`config.mk`:
```
export PLATFORM = ihp-sg13g2
export DESIGN_NAME = anita_hold_buffer_scheduler
export DESIGN_NICKNAME = d
export VERILOG_FILES = /design/src/rtl/anita_hold_buffer_scheduler.sv
export SDC_FILE = /design/constraint.sdc
export NUM_CORES = 1
export LEC_CHECK = 0
export ABC_AREA = 1
export BUFFER_PORTS_ARGS = -buffer_cell sg13g2_buf_2
export CORE_MARGIN = 20
export CORE_UTILIZATION = 50
export CTS_CLUSTER_SIZE = 5
export DETAILED_ROUTE_END_ITERATION = 7
export PLACE_DENSITY = 0.8
export SLEW_MARGIN = 10
export SYNTH_ARGS = -nofsm -noshare
export SYNTH_HDL_FRONTEND = slang
export SYNTH_SLANG_ARGS = --single-unit
```
`constraint.sdc`:
```
create_clock -name clk250_i -period 1.37 [get_ports clk250_i]
set_input_delay 0.274 -clock clk250_i [delete_from_list [all_inputs] [get_ports clk250_i]]
set_output_delay 0.274 -clock clk250_i [all_outputs]
set_load 0.01 [all_outputs]
```
`src/rtl/anita_hold_buffer_scheduler.sv`:
```
// anita_hold_buffer_scheduler
//
// Purpose:
//   Schedules the SURF hold buffers in the TURF trigger path. A one-cycle
//   trigger from any source (RF, PPS1, PPS2, soft) claims the next free hold
//   buffer in round-robin order. The block raises that buffer's HOLD line,
//   waits a settle time and then issues a one-cycle digitize command. After
//   the command it enforces a holdoff before the next trigger is taken.
//   The readout side releases buffers with clear pulses. Deadtime and
//   dropped-trigger counts are reported.
//
// Ports:
//   clk250_i          in   system trigger clock (only clock)
//   rst_n_i           in   asynchronous active-low reset
//   trig_i[3:0]       in   trigger pulses: [0] RF, [1] PPS1, [2] PPS2, [3] soft
//   clear_i           in   one-cycle release of buffer clear_buffer_i
//   clear_buffer_i    in   index of the buffer to release
//   HOLD_o            out  per-buffer hold lines (registered)
//   digitize_o        out  one-cycle digitize command
//   digitize_buffer_o out  buffer being digitized, held until next digitize
//   digitize_source_o out  trigger sources captured at acceptance
//   buffer_status_o   out  buffer occupancy (same as HOLD_o)
//   dead_o            out  a trigger cannot be accepted this cycle
//   dropped_o         out  saturating count of cycles with triggers while dead
//   clear_err_o       out  sticky flag: a clear targeted a buffer not held

module anita_hold_buffer_scheduler #(
  parameter int NUM_BUF     = 4,
  parameter int HOLD_SETTLE = 8,
  parameter int HOLDOFF     = 16
) (
  input  logic               clk250_i,
  input  logic               rst_n_i,
  input  logic [3:0]         trig_i,
  input  logic               clear_i,
  input  logic [1:0]         clear_buffer_i,
  output logic [NUM_BUF-1:0] HOLD_o,
  output logic               digitize_o,
  output logic [1:0]         digitize_buffer_o,
  output logic [3:0]         digitize_source_o,
  output logic [NUM_BUF-1:0] buffer_status_o,
  output logic               dead_o,
  output logic [15:0]        dropped_o,
  output logic               clear_err_o
);

  typedef enum logic [1:0] {
    ST_IDLE,
    ST_SETTLE,
    ST_DIGI,
    ST_HOLDOFF
  } state_t;

  state_t               state, state_next;
  logic [7:0]           cnt, cnt_next;
  logic [1:0]           last_buf;
  logic [NUM_BUF-1:0]   hold, hold_next;
  logic [1:0]           dig_buf;
  logic [3:0]           dig_src;
  logic [15:0]          dropped;
  logic                 clear_err;

  logic                 accept;
  logic                 alloc_found;
  logic [1:0]           alloc_idx;
  logic [1:0]           cand;
  logic                 clear_valid;
  logic                 dead;

  // Deadtime comes only from registered state, so it is glitch-free relative
  // to the clock and is low out of reset.
  assign dead = (state != ST_IDLE) || (&hold);

  // Round-robin search for the first free buffer starting after the last one
  // allocated. The search uses the hold mask before any same-cycle clear, so
  // a buffer released this cycle only becomes allocatable on the next one.
  always_comb begin
    alloc_found = 1'b0;
    alloc_idx   = '0;
    cand        = '0;
    for (int i = 0; i < NUM_BUF; i++) begin
      cand = 2'((int'(last_buf) + 1 + i) % NUM_BUF);
      if (!alloc_found && !hold[cand]) begin
        alloc_found = 1'b1;
        alloc_idx   = cand;
      end
    end
  end

  // A clear only acts on a buffer that exists and is currently held;
  // anything else is reported through the sticky error flag instead.
  assign clear_valid = clear_i && (int'(clear_buffer_i) < NUM_BUF) && hold[clear_buffer_i];

  // Sequence controller: accept in IDLE, count down the settle time, pulse
  // digitize for one cycle, then count down the holdoff before re-arming.
  always_comb begin
    state_next = state;
    cnt_next   = cnt;
    accept     = 1'b0;
    case (state)
      ST_IDLE: begin
        if ((trig_i != 4'd0) && alloc_found) begin
          accept     = 1'b1;
          cnt_next   = 8'(HOLD_SETTLE - 1);
          state_next = ST_SETTLE;
        end
      end
      ST_SETTLE: begin
        if (cnt == 8'd0) begin
          state_next = ST_DIGI;
        end else begin
          cnt_next = cnt - 8'd1;
        end
      end
      ST_DIGI: begin
        if (HOLDOFF == 0) begin
          state_next = ST_IDLE;
        end else begin
          cnt_next   = 8'(HOLDOFF - 1);
          state_next = ST_HOLDOFF;
        end
      end
      ST_HOLDOFF: begin
        if (cnt == 8'd0) begin
          state_next = ST_IDLE;
        end else begin
          cnt_next = cnt - 8'd1;
        end
      end
      default: begin
        state_next = ST_IDLE;
      end
    endcase
  end

  // Hold mask update: a release and an allocation can land together and
  // never collide, since the allocated buffer was free beforehand.
  always_comb begin
    hold_next = hold;
    if (clear_valid) begin
      hold_next[clear_buffer_i] = 1'b0;
    end
    if (accept) begin
      hold_next[alloc_idx] = 1'b1;
    end
  end

  // State register.
  always_ff @(posedge clk250_i or negedge rst_n_i) begin
    if (!rst_n_i) begin
      state <= ST_IDLE;
      cnt   <= '0;
    end else begin
      state <= state_next;
      cnt   <= cnt_next;
    end
  end

  // Buffer bookkeeping, captured trigger info and error/drop accounting.
  // last_buf resets to the top index so the first allocation lands on 0.
  always_ff @(posedge clk250_i or negedge rst_n_i) begin
    if (!rst_n_i) begin
      hold      <= '0;
      last_buf  <= 2'(NUM_BUF - 1);
      dig_buf   <= '0;
      dig_src   <= '0;
      dropped   <= '0;
      clear_err <= 1'b0;
    end else begin
      hold <= hold_next;
      if (accept) begin
        last_buf <= alloc_idx;
        dig_buf  <= alloc_idx;
        dig_src  <= trig_i;
      end
      if ((trig_i != 4'd0) && dead && (dropped != 16'hFFFF)) begin
        dropped <= dropped + 16'd1;
      end
      if (clear_i && !clear_valid) begin
        clear_err <= 1'b1;
      end
    end
  end

  assign HOLD_o            = hold;
  assign buffer_status_o   = hold;
  assign digitize_o        = (state == ST_DIGI);
  assign digitize_buffer_o = dig_buf;
  assign digitize_source_o = dig_src;
  assign dead_o            = dead;
  assign dropped_o         = dropped;
  assign clear_err_o       = clear_err;

endmodule

```
==> flow_summary.ini, run 1 <==
[outcome]
status = finished with violations
violations = negative setup slack

[worst_setup_path]
crit_fanout = 8
cp.arrival_ns = 1.49
path_cells = nand2_2 -> nor3_2 -> nand4_1 -> nor3_2 -> nand3b_1 -> nand2_2 -> buf_4 -> nor2_1 -> a21oi_1
critPathCaptureType = flip-flop
required_ns = 1.47
slowest_stage = nand4_1
max_stage_delay_ns = 0.21
critical_path_class = reg -> reg
crit_path_start_kind = flip-flop

[routing]
dr_wl_metal4_microns = 173
routed_wl_mm = 7.36
routedLengthmetal2_mm = 4.06
drtPass1Iterations = 4
drtAntennaViolNets = 0
viasPerCell = 5.49
wl_metal3_mm = 3.13
wl_per_cell_microns = 21.5
drc = 0
vias = 1878
first_iter_violations = 69

[sta]
tightest_slew_ns = 0.236
hold-worst-slack_ns = 0.236
min_period_over_period_pct = 101
period_needed_ns = 1.39
hold_viol = 0
max_slew_margin_pct = 90.6
fin_ws_ns = -0.0201
setup_violations = 7
drv_slew = 0
rsz0062_at_grt = yes
fanout_violations = 0
skew_ns = 0.00390
fmax_mhz = 719

[run]
maxCapViolations = 0

[floorplanning]
die_w_microns = 128
coreArea_sq_um = 7260
ios = 42
tapcell.inserted = 0
rows = 22
start_util_pct = 52.8
dieArea_sq_um = 16300
dieHeight_microns = 128

[layout]
multi_input_area_sq_um = 1720
layout.nets = 352
areaGrowthSynthToFinish_pct = 24.3
n_antenna_cell = 0
seq_area_sq_um = 1920
layout.cells.most_common_list = 42 x buf_2, 42 x buf_1, 36 x nand2_1, 34 x dfrbpq_1, 33 x o21ai_1
final_layout_size_suffix_gt1_share_pct = 28.7
stdcell_count = 342
fillers = 370

[yosys]
ys_seq_area_share_pct = 49.8
yosysWarnings = 1
syn_avg_cell_area_sq_um = 15.4
syn-num-nets = 258
ys_seq_elements = 39
netlist_instances = 249
syn_area_sq_um = 3840
synth_cell_types = 28
synthFlopType = dfrbpq_1

[clock_tree]
h-tree-depth = 3
clock_sinks = 39
clockBufferDepth = 2
cts_buffers = 9
cts_tree = done
path_clk_slew_ns = 0.04
hold_buffers = 0
root_buffer = buf_4
clock_latency_ns = 0.22

[global_route]
antenna_found_initial = 0
gr-total-overflow = 0
first_global_vias = 1864
grt_pass1_wl_mm = 11.1
track_usage_pct = 6.15
grt_max_degree = 9

[placement]
post-dp-hpwl_mm = 5.53
place_ws_ns = -0.00402
place.gp.congestion = 0.472
numPlacedInstances = 314
io_buffers = 41

[worst_hold_path]
hold_path_class = in -> async

[power]
ir_drop_mv = 6.28
p_leak_uw = 0.187
power_density_nw_per_um2 = 950
==> synthesized netlist by cell type, drive strengths merged (2+ instances only) <==
| library cell | instances | share of area [%] |
|---|---|---|
| nand2 | 54 | 11 |
| and2 | 6 | 1.5 |
| buf | 8 | 2.8 |
| o21ai | 33 | 7.8 |
| a21o | 4 | 1.3 |
| nand3 | 11 | 2.6 |
| nor2b | 6 | 1.4 |
| xor2 | 2 | 0.76 |
| nand2b | 4 | 0.95 |
| nor2 | 17 | 3.6 |
| inv | 28 | 4.2 |
| a21oi | 13 | 3.1 |
| dfrbpq | 39 | 50 |
| nor3 | 3 | 1.1 |
| nand4 | 2 | 0.57 |
| mux2 | 5 | 2.4 |
| xnor2 | 11 | 4.2 |
==> per-stage QoR <==
stage / TNS [ns] / util [%] / instance area, sq um / total power [uW]
6_report: -0.0713 / 65.7 / 4770 / 4530
2_1_floorplan: 0 / - / 3840 / 3300
5_1_grt: -1.79 / 65.7 / 4770 / 4820
3_5_place_dp: -0.00695 / 60.1 / 4370 / 3860
4_1_cts: -0.00352 / 62.4 / 4540 / 4380
3_3_place_gp: 0 / 60.1 / 4370 / 3800
==> kinds of logic after synthesis <==
family	share of synthesized area [%]
AOI/OAI and AO/OA	12.5
xor gates and xnor gates	4.92
buffers and inverters	7.00
DFF	49.8
muxes	2.36
and+or+nand+nor	23.5
==> state kept, by name, indices dropped and copies added, names as in the netlist <==
name and count:
dropped_o 16, cnt 8, HOLD_o 4, digitize_source_o 4, digitize_buffer_o 2, last_buf 2, state 2, clear_err_o 1
==> path summary, 6_finish.rpt <==
check,startpoint,slack (ns),to,cells past startpoint
min,rst_n_i,0.24,dropped_o[9],1
min reg2reg,clear_err_o,0.29,clear_err_o,1
min in group clk250_i,trig_i[2],0.26,digitize_source_o[2],2
max reg2reg,dropped_o[0],-0.02,dropped_o[1],9
max,dropped_o[0],-0.02,dropped_o[1],9
max in group asynchronous,rst_n_i,0.69,digitize_buffer_o[0],3
==> timing repair <==
action,4_1_cts,5_1_grt
pin swaps,0,12
gates resized for setup,6,25
setup buffers,0,18
endpoints found under the setup margin,8,32
==> critical path, delay by kind of cell, from the launching register on <==
| kind | cells | cell delay [ns] |
|---|---|---|
| AND/OR/NAND/NOR | 7 | 0.88 |
| flip-flops | 1 | 0.20 |
| buffers and inverters | 1 | 0.13 |
| AO/OA/AOI/OAI | 1 | 0.07 |
==> report_power, final <==
part / internal, uW / total [uW] / switching, uW
Sequential: 2080 / 2290 / 205
Clock: 243 / 490 / 247
Combinational: 813 / 1750 / 939
==> metal layers <==
layer	up-vias	share of wire (%)	global-route usage, %
Metal5	-	0	0
Metal4	0	2.4	0
Metal3	36	42	9.24
Metal2	816	55	16.3
Metal1	1026	-	-
==> layout make-up <==
cell class | instances | area share, %
Inverter | 28 | 3.61
Clock inverter | 1 | 0.114
Multi-Input combinational cell | 174 | 36.0
Clock buffer | 9 | 2.74
Timing Repair Buffer | 91 | 17.3
Sequential cell | 39 | 40.2
(Power assumes the default switching activity.)
==> run 2: changes to the inputs <==
Settings changed: BUFFER_PORTS_ARGS -buffer_cell sg13g2_buf_2 to default, CTS_CLUSTER_SIZE 5 to default, DONT_BUFFER_PORTS from default to 1, PLACE_DENSITY 0.8 to 0.73.
==> flow_summary.ini, run 2 (synthesized netlist as in run 1, its figures left out) <==
[sta]
rsz0062_at_grt = yes
drv_slew = 0
fmax_mhz = 730
tightest_slew_ns = 0.216
min_period_over_period_pct = 99.9
max_slew_margin_pct = 91.4
period_needed_ns = 1.37
final.setup.tns_ns = 0
fanout_violations = 0
setup_violations = 0
skew_ns = 0.00568
hold_viol = 0

[floorplanning]
ios = 42
dieArea_sq_um = 16300
dieHeight_microns = 128
rows = 22
die_w_microns = 128
tapcell.inserted = 0
coreArea_sq_um = 7260
start_util_pct = 52.8

[worst_setup_path]
crit_path_start_kind = flip-flop
path_common_cell = nand2_2
cp.arrival_ns = 1.47
critPathCaptureType = flip-flop
worstReg2RegEnd = cnt[2]
reg2reg_from = last_buf[0]
cpLargestDelayFamily = simple AND/OR/NAND/NOR gates
path_buf_inv = 3
required_ns = 1.47
crit_fanout = 8
max_stage_delay_ns = 0.20
rr_worst_depth = 13
slowest_stage = dfrbpq_2
critical_path_class = reg -> reg
r2r_slack_ns = 0.0009
path_cells = buf_8 -> xor2_1 -> nand2_2 -> nand2_2 -> nor2_2 -> nand3_1 -> buf_1 -> nand2_2 -> nand2_2 -> nand2_2 -> buf_8 -> o21ai_1 -> nand2_1

[routing]
dr_wl_metal4_microns = 226
wl_metal3_mm = 2.87
drtAntennaViolNets = 0
routed_wl_mm = 6.76
wl_per_cell_microns = 22.7
drc = 0
first_iter_violations = 90
vias = 1717
routedLengthmetal2_mm = 3.66
drtPass1Iterations = 4
viasPerCell = 5.76

[clock_tree]
clock_latency_ns = 0.22
clock_sinks = 39
clockBufferDepth = 2
cts_tree = done
h-tree-depth = 3
path_clk_slew_ns = 0.04
cts_buffers = 9
root_buffer = buf_4

[layout]
fillers = 371
layout.nets = 308
layout.cells.most_common_list = 38 x buf_1, 35 x dfrbpq_1, 34 x nand2_1, 33 x o21ai_1, 26 x inv_1
final_common_cell = buf_1
final_layout_size_suffix_gt1_share_pct = 19.5
multi_input_area_sq_um = 1720
layout.cell_area.non_filler_sq_um = 4390
largest_register_ff_count = 16
utilization_pct = 60.4
areaGrowthSynthToFinish_pct = 14.4
seq_area_sq_um = 1920
n_antenna_cell = 0

[worst_hold_path]
hold_path_class = in -> async

[global_route]
gr-total-overflow = 0
first_global_vias = 1671
grt_max_degree = 40
antenna_found_initial = 0
grt_pass1_wl_mm = 10.1
track_usage_pct = 5.65

[placement]
io_buffers = 0
post-dp-hpwl_mm = 4.91
dpl_cell_area_sq_um = 3980
place.gp.congestion = 0.475

[power]
p_leak_uw = 0.206
ir_drop_mv = 5.56
power_density_nw_per_um2 = 1000
p_total_uw = 4400

[outcome]
status = complete, no violations

[run]
maxCapViolations = 0
-- run 2: changes by cell type in the layout (fill, tap and decap cells not counted), sizes merged --
cell,change
buf,-44
-- run 2: power breakdown --
part | total (uW) | switching [uW] | internal, uW
sequential | 2290 | 208 | 2080
clock | 479 | 236 | 242
combinational | 1630 | 915 | 711
-- run 2: per-layer routing --
| metal | up-vias | track usage, % | part of all wire, % |
|---|---|---|---|
| Metal5 | - | 0 | 0 |
| Metal4 | 0 | 0.0587 | 3.3 |
| Metal3 | 39 | 8.97 | 42 |
| Metal2 | 741 | 14.2 | 54 |
| Metal1 | 937 | - | - |
-- run 2: how the worst max path moves through the flow --
| stage | startpoint | to | slack [ns] | cells after the start |
|---|---|---|---|---|
| 6_report | last_buf[0] | cnt[2] | 0.0009 | 13 |
| 5_1_grt | last_buf[0] | cnt[2] | -0.13 | 13 |
| 4_1_cts | last_buf[0] | dead_o | -0.005 | 10 |
| 3_5_place_dp | last_buf[0] | dropped_o[5] | -0.01 | 13 |
| 3_3_place_gp | last_buf[0] | dropped_o[6] | 0.03 | 13 |
| 2_1_floorplan | dropped_o[0] | dropped_o[4] | 0.1 | 9 |
-- run 2: metrics by stage --
step	std cells	setup WS (ns)	hold slack, ns
final	298	0.000881	0.155
after global routing	298	-0.130	0.148
after CTS	283	-0.00456	0.164
after detailed placement	271	-0.0138	0.279
after global placement	271	0.0349	0.275
after floorplan	249	0.0985	0.262
-- run 2: area by class of cell --
cell class                      count  share of cell area, %
Timing Repair Buffer               47                   10.0
Clock inverter                      1                  0.124
Multi-Input combinational cell    174                   39.3
Inverter                           28                   3.93
Sequential cell                    39                   43.7
Clock buffer                        9                   2.98
-- run 2: what timing repair did --
| item | in CTS | in global routing |
|---|---|---|
| endpoints found under the setup margin | 7 | 35 |
| hold endpoints to repair | 0 | 0 |
| pin swaps | 1 | 12 |
| hold buffers | 0 | 0 |
| setup buffers | 2 | 15 |
| resized for setup | 8 | 26 |
| gates cloned | 0 | 0 |
==> run 3: changes to the inputs <==
Settings changed: CORE_UTILIZATION 50 to 40, CTS_BUF_LIST from default to sg13g2_buf_4 sg13g2_buf_8 sg13g2_buf_16, PLACE_DENSITY 0.73 to 0.62.
==> flow_summary.ini, run 3 (synthesized netlist as in run 1, its figures left out) <==
[sta]
fmax_mhz = 712
drv_slew = 0
tightest_slew_ns = 0.213
fanout_violations = 0
final.setup.tns_ns = -0.131
rsz0062_at_grt = yes
min_period_over_period_pct = 103
hold_viol = 0
fin_ws_ns = -0.0346
skew_ns = 0.00476
max_slew_margin_pct = 91.5
setup_violations = 5
period_needed_ns = 1.40

[power]
combinationalPowerShare_pct = 35.5
p_leak_uw = 0.323
ir_drop_mv = 10.4
p_seq_share_pct = 53.1
clkPwrFrac_pct = 11.4
p_int_uw = 3010
switching_share_pct = 30.3
power_density_nw_per_um2 = 996
p_total_uw = 4320
power.switching_uw = 1310

[routing]
dr_wl_metal4_microns = 163
drtAntennaViolNets = 0
routedLengthmetal2_mm = 3.51
viasPerCell = 5.88
wl_metal3_mm = 3.05
routed_wl_mm = 6.72
wl_per_cell_microns = 22.7
vias = 1740
drc = 0
first_iter_violations = 82
drtPass1Iterations = 4

[worst_setup_path]
crit_path_start_kind = flip-flop
crit_fanout = 8
cp.arrival_ns = 1.13
critPathCaptureType = output port
critical_path_class = reg -> out
required_ns = 1.10

[placement]
place.gp.congestion = 0.516
numPlacedInstances = 270
io_buffers = 0
post-dp-hpwl_mm = 5.08

[layout]
layout.cells.most_common_list = 38 x nand2_1, 35 x buf_1, 34 x dfrbpq_1, 33 x o21ai_1, 26 x inv_1
final_common_cell = nand2_1
stdcell_count = 296
n_antenna_cell = 0
areaGrowthSynthToFinish_pct = 13.1
final_layout_size_suffix_gt1_share_pct = 18.2
utilization_pct = 47.2
largest_register_ff_count = 16
layout.nets = 306

[global_route]
grt_max_degree = 40
gr-total-overflow = 0
antenna_found_initial = 0
grt_pass1_wl_mm = 10.2
first_global_vias = 1665
track_usage_pct = 4.85

[floorplanning]
dieArea_sq_um = 19000
start_util_pct = 41.7
tapcell.inserted = 0
dieHeight_microns = 138
die_w_microns = 138
rows = 25
ios = 42
coreArea_sq_um = 9210

[clock_tree]
cts_buffers = 9
clock_latency_ns = 0.23
path_clk_slew_ns = 0.04
h-tree-depth = 3
clock_sinks = 39
root_buffer = buf_4
cts_tree = done
clockBufferDepth = 2

[outcome]
status = finished with violations
violations = negative setup slack

[run]
maxCapViolations = 0

[worst_hold_path]
hold_path_class = in -> async
## run 3: cell types whose count changed in the layout (fill, tap and decap cells not counted), sizes merged
cell,delta
buf,-2
## run 3: critical path: stages, from the launching register on
cell	delay, ns
dfrbpq_2	0.20
buf_8	0.08
inv_4	0.04
nand2_2	0.03
nand2_2	0.07
nand2_2	0.06
nand2_2	0.06
nor2_2	0.07
nand3_1	0.13
nand2_2	0.08
buf_8	0.08
## run 3: worst paths after layout
kind / startpoint / endpoint / slack [ns] / cells after the start
min reg2reg: cnt[7] / cnt[7] / 0.31 / 2
max in group asynchronous: rst_n_i / HOLD_o[2] / 1.20 / 0
max: last_buf[0] / dead_o / -0.03 / 10
min in group clk250_i: trig_i[3] / digitize_source_o[3] / 0.17 / 1
max reg2reg: last_buf[0] / dropped_o[5] / -0.03 / 14
min: rst_n_i / dropped_o[11] / 0.14 / 0
## run 3: per-layer routing
layer | part of all wire (%) | vias up | GRT usage (%)
Metal5 | 0 | - | 0
Metal4 | 2.4 | 0 | 0
Metal3 | 45 | 44 | 7.91
Metal2 | 52 | 765 | 11.9
Metal1 | - | 931 | -
## run 3: repair_timing
item,in CTS,in global routing
pin swaps,4,7
setup endpoints to repair,19,34
hold buffers,0,0
gates resized for setup,9,17
setup buffers,5,11
## run 3: cell type report
class                   count  area, sq um
fillers                   556         4870
flip-flops and latches     39         1920
multi-input cells         174         1700
repair buffers             45          428
inverters                  28          161
clock buffers               9          131
clock inverters             1         5.44
## run 3: stage by stage
stage	hold slack, ns	worst slack [ns]	instance area (sq um)
floorplan	0.262	0.0985	3840
global placement	0.278	0.0313	3980
detailed placement	0.300	-0.0272	3980
CTS	0.149	-0.0140	4190
global route	0.140	-0.110	4340
finish	0.142	-0.0346	4340
## run 3: power by group through the flow
| stage | combinational (uW) | sequential [uW] | clock (uW) |
|---|---|---|---|
| global placement | 1320 | 2310 | 0 |
| finish | 1540 | 2300 | 491 |
| global route | 1710 | 2340 | 546 |
| detailed placement | 1340 | 2310 | 0 |
| floorplan | 996 | 2310 | 0 |
| CTS | 1420 | 2300 | 509 |
